`src/rtl/panel_serializer.sv`:
```
// Dual-device 74HC595 chain driver: captures two words, shifts them out MSB
// first with a divided shift clock, latches them, then displays each one for a
// fixed dwell while alternating between the two devices.
module panel_serializer #(
    parameter int unsigned WIDTH = 32,
    parameter int unsigned DIV   = 4,
    parameter int unsigned DWELL = 64
) (
    input  logic             clk,
    input  logic             rst,
    input  logic             load,
    input  logic [WIDTH-1:0] rA,
    input  logic [WIDTH-1:0] rB,
    output logic             ser_out,
    output logic             shcp,
    output logic             stcp,
    output logic             oe_n,
    output logic [1:0]       dev_sel,
    output logic             busy,
    output logic             word_done
);
    localparam int unsigned   BW       = (WIDTH > 1) ? $clog2(WIDTH) : 1;
    localparam logic [7:0]    DIV_LAST = 8'(DIV - 1);
    localparam logic [BW-1:0] BIT_LAST = BW'(WIDTH - 1);
    localparam logic [15:0]   DW_LAST  = 16'(DWELL - 1);

    typedef enum logic [1:0] {ST_IDLE, ST_SHIFT, ST_LATCH, ST_DWELL} state_t;

    state_t           st, st_n;
    logic [7:0]       div_cnt, div_n;
    logic             ph, ph_n;           // 0: shcp low half, 1: shcp high half
    logic [BW-1:0]    bit_cnt, bit_n;
    logic [15:0]      dw_cnt, dw_n;
    logic             dev, dev_n;         // 0: device 1, 1: device 2
    logic [WIDTH-1:0] sh_a, sh_b, sa_n, sb_n;
    logic [WIDTH-1:0] pa, pb, pa_n, pb_n; // loads arriving mid-frame wait here
    logic             pend, pend_n;
    logic [WIDTH-1:0] word, word_n;       // MSB drives ser_out
    logic             dwell_end;
    logic             ser_d, shcp_d, stcp_d, oe_d, busy_d, done_d;
    logic [1:0]       sel_d;
    logic [1:0]       rst_sync;
    logic             rst_n_int;

    // Assert reset asynchronously, release it two clocks after rst rises.
    always_ff @(posedge clk or negedge rst) begin
        if (!rst) rst_sync <= 2'b00;
        else      rst_sync <= {rst_sync[0], 1'b1};
    end
    assign rst_n_int = rst_sync[1];

    // Next-state, counters, shadow update and next registered output values.
    always_comb begin
        st_n   = st;
        div_n  = div_cnt;
        ph_n   = ph;
        bit_n  = bit_cnt;
        dw_n   = dw_cnt;
        dev_n  = dev;
        sa_n   = sh_a;
        sb_n   = sh_b;
        pa_n   = pa;
        pb_n   = pb;
        pend_n = pend;
        word_n = word;
        dwell_end = (st == ST_DWELL) && (dw_cnt == DW_LAST);

        // A load mid-frame is parked until the next word boundary.
        if (load && (st != ST_IDLE) && !dwell_end) begin
            pa_n   = rA;
            pb_n   = rB;
            pend_n = 1'b1;
        end

        case (st)
            ST_IDLE: begin
                if (load) begin
                    st_n   = ST_SHIFT;
                    dev_n  = 1'b0;
                    sa_n   = rA;
                    sb_n   = rB;
                    word_n = rA;
                    div_n  = '0;
                    ph_n   = 1'b0;
                    bit_n  = '0;
                    pend_n = 1'b0;
                end
            end
            ST_SHIFT: begin
                if (div_cnt == DIV_LAST) begin
                    div_n = '0;
                    if (!ph) begin
                        ph_n = 1'b1;
                    end else begin
                        ph_n = 1'b0;
                        if (bit_cnt == BIT_LAST) begin
                            bit_n = '0;
                            st_n  = ST_LATCH;
                        end else begin
                            bit_n  = bit_cnt + BW'(1);
                            word_n = word << 1;
                        end
                    end
                end else begin
                    div_n = div_cnt + 8'd1;
                end
            end
            ST_LATCH: begin
                if (div_cnt == DIV_LAST) begin
                    div_n = '0;
                    dw_n  = '0;
                    st_n  = ST_DWELL;
                end else begin
                    div_n = div_cnt + 8'd1;
                end
            end
            default: begin
                if (dwell_end) begin
                    dw_n   = '0;
                    dev_n  = ~dev;
                    st_n   = ST_SHIFT;
                    div_n  = '0;
                    ph_n   = 1'b0;
                    bit_n  = '0;
                    pend_n = 1'b0;
                    // A load on this very cycle beats any parked one.
                    if (load) begin
                        sa_n = rA;
                        sb_n = rB;
                    end else if (pend) begin
                        sa_n = pa;
                        sb_n = pb;
                    end
                    word_n = dev_n ? sb_n : sa_n;
                end else begin
                    dw_n = dw_cnt + 16'd1;
                end
            end
        endcase

        // Outputs are registered from the next state so they line up with it.
        ser_d  = (st_n == ST_SHIFT) && word_n[WIDTH-1];
        shcp_d = (st_n == ST_SHIFT) && ph_n;
        stcp_d = (st_n == ST_LATCH);
        oe_d   = (st_n != ST_DWELL);
        sel_d  = (st_n == ST_DWELL) ? (dev_n ? 2'b10 : 2'b01) : 2'b00;
        busy_d = (st_n != ST_IDLE);
        done_d = (st_n == ST_DWELL) && (dw_n == DW_LAST);
    end

    // State, counters, shadows and output registers.
    always_ff @(posedge clk or negedge rst_n_int) begin
        if (!rst_n_int) begin
            st        <= ST_IDLE;
            div_cnt   <= '0;
            ph        <= 1'b0;
            bit_cnt   <= '0;
            dw_cnt    <= '0;
            dev       <= 1'b0;
            sh_a      <= '0;
            sh_b      <= '0;
            pa        <= '0;
            pb        <= '0;
            pend      <= 1'b0;
            word      <= '0;
            ser_out   <= 1'b0;
            shcp      <= 1'b0;
            stcp      <= 1'b0;
            oe_n      <= 1'b1;
            dev_sel   <= 2'b00;
            busy      <= 1'b0;
            word_done <= 1'b0;
        end else begin
            st        <= st_n;
            div_cnt   <= div_n;
            ph        <= ph_n;
            bit_cnt   <= bit_n;
            dw_cnt    <= dw_n;
            dev       <= dev_n;
            sh_a      <= sa_n;
            sh_b      <= sb_n;
            pa        <= pa_n;
            pb        <= pb_n;
            pend      <= pend_n;
            word      <= word_n;
            ser_out   <= ser_d;
            shcp      <= shcp_d;
            stcp      <= stcp_d;
            oe_n      <= oe_d;
            dev_sel   <= sel_d;
            busy      <= busy_d;
            word_done <= done_d;
        end
    end
endmodule
```
`config.mk`:
```
export PLATFORM = asap7
export DESIGN_NAME = panel_serializer
export DESIGN_NICKNAME = d
export VERILOG_FILES = /design/src/rtl/panel_serializer.sv
export SDC_FILE = /design/constraint.sdc
export NUM_CORES = 1
export LEC_CHECK = 0
export BUFFER_PORTS_ARGS = -buffer_cell BUFx4_ASAP7_75t_R
export CAP_MARGIN = 20
export CORE_MARGIN = 3
export CORE_UTILIZATION = 35
export CORNER = BC
export CTS_BUF_LIST = BUFx4_ASAP7_75t_R BUFx8_ASAP7_75t_R BUFx16f_ASAP7_75t_R
export CTS_CLUSTER_DIAMETER = 30
export DETAILED_ROUTE_END_ITERATION = 10
export PLACE_DENSITY = 0.56
export SYNTH_ARGS = -nofsm -noshare
export SYNTH_HDL_FRONTEND = slang
export SYNTH_SLANG_ARGS = --single-unit
export TNS_END_PERCENT = 100
```
`constraint.sdc`:
```
# times in ps, capacitances in fF
create_clock -name clk -period 611 [get_ports clk]
set_input_delay 30.55 -clock clk [delete_from_list [all_inputs] [get_ports clk]]
set_output_delay 30.55 -clock clk [all_outputs]
set_load 1 [all_outputs]
```
==> results of run 1 <==
-- cells by family after synthesis --
kind of cell              Yosys count  synth area share [%]
AOI/OAI and AO/OA                 446                  26.8
other                               1                0.0246
and+or+nand+nor                   393                  20.3
DFF                               204                  43.6
buffers and inverters             292                  9.00
xor gates and xnor gates            3                 0.271
-- through the flow --
step | worst slack (ps) | total power, uW | cell area (sq um) | instances
final | 222 | 890 | 203 | 1784
after global routing | 211 | 919 | 203 | 1784
after detailed placement | 233 | 478 | 192 | 1692
after CTS | 233 | 896 | 203 | 1783
after global placement | 237 | 478 | 192 | 1692
after floorplan | 47.7 | 447 | 186 | 1543
-- metal layers --
layer / vias to the layer above / global-route usage, %
M1: 4907 / -
M2: 7893 / 15.7
M3: 749 / 11.8
M4: 91 / 1.72
M5: 0 / 1.52
M6: 0 / 0
M7: - / 0
-- registers in the layout (all words and copies together), names as in the netlist --
register and count:
pa 32, pb 32, sh_a 32, sh_b 32, word 32, dw_cnt 16
div_cnt 8, bit_cnt 5, dev_sel 2, rst_sync 2, st 2, busy 1
dev 1, oe_n 1, pend 1, ph 1, ser_out 1, shcp 1
stcp 1, word_done 1
-- synthesized netlist by cell type (3+ instances only) --
| cell type | instances |
|---|---|
| DFFASRHQNx1 | 204 |
| INVx1 | 191 |
| AO21x1 | 175 |
| OA211x2 | 156 |
| NAND2x1 | 121 |
| AND2x2 | 99 |
| BUFx2 | 87 |
| OR3x1 | 67 |
| OR2x2 | 52 |
| OA21x2 | 38 |
| AO221x1 | 33 |
| AOI21x1 | 17 |
| OAI21x1 | 12 |
| AO32x1 | 11 |
| BUFx3 | 11 |
| NOR2x1 | 11 |
| AND3x1 | 8 |
| AND4x1 | 7 |
| OR4x1 | 6 |
| AND5x1 | 5 |
| NAND3x1 | 3 |
| OR5x1 | 3 |
| XNOR2x2 | 3 |
-- where the power goes --
| group | internal [uW] | switching (uW) |
|---|---|---|
| Combinational | 66.0 | 75.5 |
| Sequential | 336 | 4.48 |
| Clock | 214 | 194 |
-- timing repair --
action | in CTS | in global routing
setup buffers | 0 | 0
hold buffers | 68 | 1
endpoints found under the hold margin | 67 | 1
-- worst min path at each step --
stage,cells past startpoint,startpoint,slack [ps],end
2_1_floorplan,0,rst,14,rst_sync[0]
3_3_place_gp,1,rst,28,rst_sync[0]
3_5_place_dp,1,rst,28,rst_sync[0]
4_1_cts,3,rA[19],0.5,pa[19]
5_1_grt,4,rB[28],6,pb[28]
6_report,5,rst,9,rst_sync[0]
-- layout by cell type (no fill, tap or decap), types with 2 or more instances in the layout --
cell type	count
AND2x2	99
AND3x1	8
AND4x1	7
AND5x1	5
AND5x2	2
AO21x1	175
AO221x1	33
AO32x1	11
AOI211x1	2
AOI21x1	17
BUFx16f	12
BUFx2	69
BUFx3	8
BUFx4	74
BUFx6f	3
BUFx8	4
DFFASRHQNx1	204
INVx1	190
INVx2	3
INVx3	5
NAND2x1	120
NAND3x1	3
NOR2x1	11
NOR2x2	2
NOR3x1	2
OA211x2	156
OA21x2	38
OAI21x1	12
OR2x2	52
OR3x1	67
OR3x2	2
OR4x1	6
OR5x1	3
TIEHIx1	205
XNOR2x2	3
-- critical path: cells and delay by family (launching register included) --
kind / cells / cell delay [ps]
DFF: 1 / 97
AOI/OAI and AO/OA: 1 / 24
and+or+nand+nor: 2 / 159
buffers and inverters: 1 / 57
-- cell type report --
class | instances | area share [%]
multi-input cells | 842 | 41.5
well taps | 164 | 2.36
clock inverters | 7 | 0.374
flip-flops and latches | 204 | 38.1
repair buffers | 154 | 6.77
inverters | 192 | 4.16
tie cells | 205 | 4.42
clock buffers | 16 | 2.24
==> metrics.md, run 1 <==
| Metric | Value |
|---|---|
| Root buf cell | BUFx8 |
| WHS | about 8.7 ps |
| Die H | 28.5 microns |
| Vias per cell | 7.65 |
| Total of fill cells in the finished design | 2492 |
| Post-synth cell types | 37 |
| DR DRC count | 0 |
| Area Overhead vs Synth | 14.2% |
| Setup TNS | 0 ps |
| WL M4 | 397 microns |
| M3 Wirelength | approximately 2000 microns |
| Worst setup SP type | flip-flop |
| Clk sinks | 204 |
| Status | completed |
| Worst R2R Setup Slack | around 220 ps |
| Slew margin rel. | 27.7% |
| Post-Syn Area | 177 sq um |
| Cells after synthesis | 1339 |
| Share of cells above drive strength 1 | 33.2% |
| # setup viols final | 0 |
| Kind of critical path | flip-flop to flip-flop |
| Period utilization | a little under two thirds |
| Final WL | 4460 microns |
| Hold crit path type | primary input to asynchronous set/reset pin |
| CP arrival | 436 ps |
| CP Capture Type | flip-flop |
| Vias in the first global route | approximately 12000 |
| Actual slew at the worst max-slew pin | 231 ps |
| Critical Path Fanout Max | 57 |
| Ant. Diodes | 0 |
| Worst-Skew Late Latency | 63 ps |
| Sequential fraction of the synthesis area | 43.6% |
| Power per cell area | between 4000 and 5000 mW/mm^2 |
| Multi-input gate area | 84.2 sq um |
| Post-synth ARST share | 100% |
| Max-Cap Viols | 0 |
| Worst Setup SP | st[1] |
| Crit-path slowest cell | DFFASRHQNx1 |
| CTS clock-pin slew for the worst setup and hold paths | 13 ps |
| Detailed placer's ending HPWL | 2740 microns |
| FF-to-FF End | pa[28] |
| Peak Freq | about 2600 MHz |
| Clock buffer depth | 3 |
| Final Hold Vio Count | 0 |
| Synth Flop Type | DFFASRHQNx1 |
| Seq cells post-synth | 204 |
| Period minus WS final | just under 400 ps |
| Drt wl/cell | 2.50 microns |
| Routed vias | 13600 |
| Yosys top cell area share | between 40% and 50% |
| Row count | 82 |
| Reg2reg start | st[1] |
| Max Clock Skew | 5.76 ps |
| Total Nets Final | 1680 |
| Syn Area/Cell | roughly 0.13 sq um |
| Largest cells by area after synthesis | DFFASRHQNx1 44%, OA211x2 10%, AO21x1 8.6% |
| Core area | 497 sq um |
| Overall routing resource usage | 6.31% |
| First-pass GRT wire length | just under 7000 microns |
| P_leak | 0.114 uW |
| TritonCTS buffer count | 14 |
| Crit-path cells | AND2x2 > OR3x1 > BUFx3 > AO21x1 |
| Required @ worst endpoint | roughly 660 ps |
| Length of routed wiring on M2 | around 1900 microns |
| Yosys warnings | 1 |
| Worst reg-to-reg path cell count | 4 |
| PortBufs | 74 |
| DRT Pass-1 Iters | 4 |
| Max VDD drop | ~2.1 mV |
| Register area | just under 80 sq um |
| Top layer in use | M5 |
| Final core occ | 40.8% |
| Largest area contributor in the netlist | DFFASRHQNx1 |
| Critical Path Sink | pa[28] |
| Remaining global-route overflow | 0 |
| Initial Utilization | 35.7% |
| RSZ-0062 raised after global routing | false |
| H-Tree Depth | 1 |
| Largest net degree at the start of global routing | 93 |
| I/O pin count | 75 |
| GP Congestion | 0.545 |
| Resize count post-CTS | 0 |
| TritonCTS clock tree | built |
| Die X | 28.5 microns |
| ANT nets after route | 0 |
| Max Slew Vio Count | 0 |
| DR iter-0 viols | 355 |
| Max incr delay on CP | 97 ps |
| Die area | 813 sq um |
(Power assumes the default switching activity.)
==> run 2: changes to the inputs <==
Settings changed: PLACE_DENSITY 0.56 to 0.58.
Clock period 611 ps to 330 ps, I/O delays scaled along.
==> metrics.md, run 2 (same netlist as run 1, synthesis figures left out) <==
| Metric | Value |
|---|---|
| Status | completed (unchanged) |
| Commonest non-fill, non-tap cell in the layout | TIEHIx1 (unchanged) |
| Total Nets Final | 1771 (was 1680) |
| Max incr delay on CP | 52 ps (was 97 ps) |
| Register area | 77.3 sq um (unchanged) |
| DRT Pass-1 Iters | 4 (unchanged) |
| Max-Cap Viols | 0 (unchanged) |
| Die area | 813 sq um (unchanged) |
| Power per cell area | 7980 mW/mm^2 (was 4390 mW/mm^2) |
| PortBufs | 74 (unchanged) |
| Worst setup margin | 44.7 ps (was 222 ps) |
| Actual slew at the worst max-slew pin | 201 ps (was 231 ps) |
| Placed cell count | 1718 (was 1692) |
| Largest net degree at the start of global routing | 89 (was 93) |
| Overall routing resource usage | 6.52% (was 6.31%) |
| Root buf cell | BUFx8 (unchanged) |
| Routed vias | 14000 (was 13600) |
| Crit-path cells | AND5x2 > AND5x1 > OAI21x1 > AO32x1 > BUFx6f > NAND2x1 > OA21x2 (was AND2x2 > OR3x1 > BUFx3 > AO21x1) |
| Reg2reg start | div_cnt[4] (was st[1]) |
| Setup Buffers After CTS | 0 (unchanged) |
| FF-to-FF End | word[4] (was pa[28]) |
| P_leak | 0.120 uW (was 0.114 uW) |
| Period minus WS final | 285 ps (was 389 ps) |
| Row count | 82 (unchanged) |
| TritonCTS clock tree | built (unchanged) |
| I/O pin count | 75 (unchanged) |
| Slew margin rel. | 37.2% (was 27.7%) |
| Total of fill cells in the finished design | 2554 (was 2492) |
| Remaining global-route overflow | 0 (unchanged) |
| Drt wl/cell | 2.44 microns (was 2.50 microns) |
| Period utilization | 86.5% (was 63.6%) |
| Setup TNS | 0 ps (unchanged) |
| GP Congestion | 0.550 (was 0.545) |
| Max Clock Skew | 5.58 ps (was 5.76 ps) |
| RSZ-0062 raised after global routing | false (unchanged) |
| Share of cells above drive strength 1 | 36.7% (was 33.2%) |
| DR iter-0 viols | 299 (was 355) |
| Final WL | 4580 microns (was 4460 microns) |
| Vias per cell | 7.48 (was 7.65) |
| Design area | 210 sq um (was 203 sq um) |
| Clock buffer depth | 3 (unchanged) |
| Peak Freq | 3500 MHz (was 2570 MHz) |
| Hold depth | 4 |
| Layout Cells excl Fill | 1874 (was 1784) |
| H-Tree Depth | 1 (unchanged) |
| Vias in the first global route | 12600 (was 12000) |
| Worst setup SP type | flip-flop (unchanged) |
| Commonest non-fill, non-tap cells in the layout | 205 x TIEHIx1, 204 x DFFASRHQNx1, 190 x INVx1, 175 x AO21x1, 156 x OA211x2 (unchanged) |
| Die X | 28.5 microns (unchanged) |
| Die H | 28.5 microns (unchanged) |
| First-pass GRT wire length | 6990 microns (was 6730 microns) |
| TritonCTS buffer count | 14 (unchanged) |
| Core area | 497 sq um (unchanged) |
| CP arrival | 332 ps (was 436 ps) |
| Critical Path Fanout Max | 52 (was 57) |
| Initial Utilization | 35.7% (unchanged) |
| ANT nets after route | 0 (unchanged) |
| Max VDD drop | 3.79 mV (was 2.11 mV) |
| Hold EP | sh_a[27] |
| Hold path startpoint | rA[27] |
| Crit-path slowest cell | DFFASRHQNx1 (unchanged) |
| Worst reg-to-reg path cell count | 7 (was 4) |
| Hold crit path type | primary input to flip-flop (was primary input to asynchronous set/reset pin) |
| Worst slack at placement | 68.2 ps (was 233 ps) |
| Worst-Skew Late Latency | 63 ps (about the same) |
| Worst R2R Setup Slack | 45 ps (was 222 ps) |
| Cell area after placement | 195 sq um (was 192 sq um) |
| Final Hold Vio Count | 0 (unchanged) |
| # setup viols final | 0 (unchanged) |
| CP Capture Type | flip-flop (unchanged) |
| CTS clock-pin slew for the worst setup and hold paths | 20 ps (was 13 ps) |
| DR DRC count | 0 (unchanged) |
| Area Overhead vs Synth | 18.6% (was 14.2%) |
| Total power | 1680 uW (was 890 uW) |
| Detailed placer's ending HPWL | 2960 microns (was 2740 microns) |
| Max Slew Vio Count | 0 (unchanged) |
| Kind of critical path | flip-flop to flip-flop (unchanged) |
| Multi-input gate area | 84.2 sq um (unchanged) |
| Clk sinks | 204 (unchanged) |
| Ant. Diodes | 0 (unchanged) |
| Required @ worst endpoint | 377 ps (was 658 ps) |
run 2: cell types whose count changed in the layout (fill, tap and decap cells not counted), sizes merged:
cell / before / now
BUF: 170 / 264
INV: 198 / 194
run 2: power breakdown:
| part | internal, uW | leakage [uW] | total, uW | switching [uW] |
|---|---|---|---|---|
| clock | 414 | 0.00502 | 767 | 353 |
| combinational | 137 | 0.0935 | 283 | 146 |
| sequential | 622 | 0.0217 | 630 | 8.51 |
run 2: layout make-up:
| class | instances | area share, % |
|---|---|---|
| clock inverters | 3 | 0.236 |
| clock buffers | 19 | 2.31 |
| well taps | 164 | 2.27 |
| repair buffers | 245 | 10.2 |
| multi-input cells | 842 | 40.0 |
| inverters | 192 | 4.02 |
| flip-flops and latches | 204 | 36.7 |
| tie cells | 205 | 4.26 |
run 2: metrics by stage:
step / hold WS, ps / util, %
detailed placement: 13.8 / 39.3
finish: 1.42 / 42.3
floorplan: -0.403 / -
CTS: 0.131 / 42.3
global placement: 13.7 / 39.3
global route: 0.00987 / 42.3
run 2: critical path: cells and delay by family (launching register included):
kind / cells / cell delay [ps]
compound gates: 3 / 60
flops: 1 / 52
simple gates: 3 / 99
buf+inv: 1 / 24
run 2: how the worst max path moves through the flow:
stage	startpoint	endpoint	slack [ps]	depth (start not counted)
finish	div_cnt[4]	word[4]	45	7
global route	dw_cnt[14]	word[4]	38	7
CTS	st[1]	pa[1]	64	6
detailed placement	st[1]	pa[14]	68	6
global placement	st[1]	word_done	70	6
floorplan	rst_sync[1]	oe_n	21	1
run 2: repair_timing:
item | CTS | global route
hold buffers | 134 | 0
resized for setup | 0 | 0
endpoints found under the hold margin | 129 | 0
run 2: metal layers:
metal	global-route usage, %	routed length [microns]	up-vias
M1	-	-	5088
M2	15.9	1880	8017
M3	12.8	2160	822
M4	1.47	401	91
M5	1.44	145	2
M6	0	0	0
M7	0	0	-
==> run 3: changes to the inputs <==
Settings changed: BUFFER_PORTS_ARGS -buffer_cell BUFx4_ASAP7_75t_R to -buffer_cell BUFx2_ASAP7_75t_R, SLEW_MARGIN set to 20.
==> metrics.md, run 3 (same netlist as run 1, synthesis figures left out) <==
| Metric | Value |
|---|---|
| Status | completed (unchanged) |
| Share of cells above drive strength 1 | 36.5% (was 36.7%) |
| Period minus WS final | 294 ps (was 285 ps) |
| Worst slack at placement | 59.7 ps (was 68.2 ps) |
| Worst setup SP type | flip-flop (unchanged) |
| Worst reg-to-reg path cell count | 7 (unchanged) |
| Length of routed wiring on M2 | 1880 microns (about the same) |
| Commonest non-fill, non-tap cell in the layout | BUFx2 (was TIEHIx1) |
| M3 Wirelength | 2100 microns (was 2160 microns) |
| Vias in the first global route | 12400 (was 12600) |
| Core area | 497 sq um (unchanged) |
| Routed vias | 14000 (about the same) |
| Actual slew at the worst max-slew pin | 198 ps (was 201 ps) |
| NetSw | 503 uW (was 508 uW) |
| I/O pin count | 75 (unchanged) |
| Overall routing resource usage | 6.43% (was 6.52%) |
| Switching Fraction | 29.9% (was 30.2%) |
| Slew margin rel. | 38.0% (was 37.2%) |
| Max VDD drop | 3.21 mV (was 3.79 mV) |
| CP arrival | 341 ps (was 332 ps) |
| DR DRC count | 0 (unchanged) |
| Vias per cell | 7.51 (was 7.48) |
| Hold depth | 4 (unchanged) |
| CTS clock-pin slew for the worst setup and hold paths | 13 ps (was 20 ps) |
| Drt wl/cell | 2.43 microns (was 2.44 microns) |
| # setup viols final | 0 (unchanged) |
| Critical Path Fanout Max | 54 (was 52) |
| Hold crit path type | primary input to flip-flop (unchanged) |
| Kind of critical path | flip-flop to flip-flop (unchanged) |
| Worst-Skew Late Latency | 63 ps (about the same) |
| H-Tree Depth | 1 (unchanged) |
| Max-Cap Viols | 0 (unchanged) |
| GP Congestion | 0.548 (was 0.550) |
| Period utilization | 89.1% (was 86.5%) |
| Detailed placer's ending HPWL | 2840 microns (was 2960 microns) |
| Share of power burned in registers | 37.5% (about the same) |
| Clock buffer depth | 3 (unchanged) |
| Largest net degree at the start of global routing | 74 (was 89) |
| Int Pwr | 1180 uW (was 1170 uW) |
| TritonCTS clock tree | built (unchanged) |
| Logic pwr share | 16.1% (was 16.8%) |
| Peak Freq | 3400 MHz (was 3500 MHz) |
| TritonCTS buffer count | 14 (unchanged) |
| P_leak | 0.118 uW (was 0.120 uW) |
| Die X | 28.5 microns (unchanged) |
| Total Nets Final | 1766 (was 1771) |
| Max Slew Vio Count | 0 (unchanged) |
| Ant. Diodes | 0 (unchanged) |
| Remaining global-route overflow | 0 (unchanged) |
| First-pass GRT wire length | 6960 microns (was 6990 microns) |
| Clk sinks | 204 (unchanged) |
| Max Clock Skew | 6.18 ps (was 5.58 ps) |
| Commonest non-fill, non-tap cells in the layout | 211 x BUFx2, 205 x TIEHIx1, 204 x DFFASRHQNx1, 190 x INVx1, 175 x AO21x1 (was 205 x TIEHIx1, 204 x DFFASRHQNx1, 190 x INVx1, 175 x AO21x1, 156 x OA211x2) |
| Die area | 813 sq um (unchanged) |
| WL M4 | 425 microns (was 401 microns) |
| Row count | 82 (unchanged) |
| Final WL | 4530 microns (was 4580 microns) |
| DR iter-0 viols | 413 (was 299) |
| Required @ worst endpoint | 377 ps (about the same) |
| Setup TNS | 0 ps (unchanged) |
| Part of the power in the clock network | 46.4% (was 45.6%) |
| Die H | 28.5 microns (unchanged) |
| Worst setup margin | 36.1 ps (was 44.7 ps) |
| Root buf cell | BUFx8 (unchanged) |
| CP Capture Type | flip-flop (unchanged) |
| DRT Pass-1 Iters | 4 (unchanged) |
| Final Hold Vio Count | 0 (unchanged) |
| PortBufs | 74 (unchanged) |
| Area Overhead vs Synth | 17.4% (was 18.6%) |
| Power per cell area | 8070 mW/mm^2 (was 7980 mW/mm^2) |
| ANT nets after route | 0 (unchanged) |
| Initial Utilization | 35.7% (unchanged) |
| RSZ-0062 raised after global routing | false (unchanged) |
| Setup Buffers After CTS | 0 (unchanged) |
## run 3: changes by cell type in the layout (fill, tap and decap cells not counted)
| cell | before | now |
|---|---|---|
| BUFx2 | 134 | 211 |
| BUFx4 | 77 | 2 |
| BUFx3 | 28 | 14 |
| BUFx6f | 8 | 14 |
| BUFx8 | 4 | 6 |
| CKINVDCx10 | 1 | 0 |
| CKINVDCx6p67 | 0 | 1 |
| INVx2 | 2 | 1 |
| INVx3 | 0 | 1 |
| INVx4 | 2 | 1 |
## run 3: final cells by class
| type | count | area (sq um) |
|---|---|---|
| tie | 205 | 8.97 |
| fill | 2546 | 289 |
| inverter | 192 | 8.46 |
| clock inverter | 2 | 0.423 |
| timing repair buffer | 240 | 19.1 |
| multi-input combinational | 842 | 84.2 |
| tap | 164 | 4.78 |
| clock buffer | 20 | 5.10 |
| sequential | 204 | 77.3 |
## run 3: power by group through the flow
stage	logic, uW	clock network, uW	registers [uW]
after floorplan	180	0	645
after global placement	229	0	644
after detailed placement	230	0	644
after CTS	270	793	631
after global routing	285	816	630
final	271	781	630
## run 3: worst paths after layout
kind	startpoint	endpoint	slack, ps
worst max-delay path	st[0]	word[9]	36
worst min-delay path	rA[28]	sh_a[28]	2
worst max register to register	st[0]	word[9]	36
worst min register to register	rst_sync[0]	rst_sync[1]	31
max in group asynchronous	rst_sync[1]	sh_a[24]	165
min in group asynchronous	rst	rst_sync[0]	13
## run 3: repair_timing
item,in CTS,in global routing
resized for setup,0,0
hold buffers,137,0
endpoints found under the setup margin,0,0
hold endpoints to repair,134,0
## run 3: critical path, stage by stage, from the launching register on
cell         delay, ps
DFFASRHQNx1         69
INVx1               39
AND5x1              40
OAI21x1              9
AO32x1              27
BUFx6f              19
NAND2x1             22
OA21x2              18
## run 3: routing by layer
layer / track usage [%] / vias up
M1: - / 5078
M2: 16.0 / 8013
M3: 12.3 / 823
M4: 1.46 / 111
M5: 1.37 / 2
M6: 0 / 0
M7: 0 / -
## run 3: through the flow
step	instance area (sq um)	hold WS [ps]	cells	total power (uW)	utilization [%]
floorplan	186	-0.403	1543	825	-
global placement	193	9.98	1710	873	38.8
detailed placement	193	10.2	1710	874	38.8
CTS	208	0.0469	1869	1690	41.9
global route	208	0.0119	1869	1730	41.9
finish	208	1.63	1869	1680	41.9
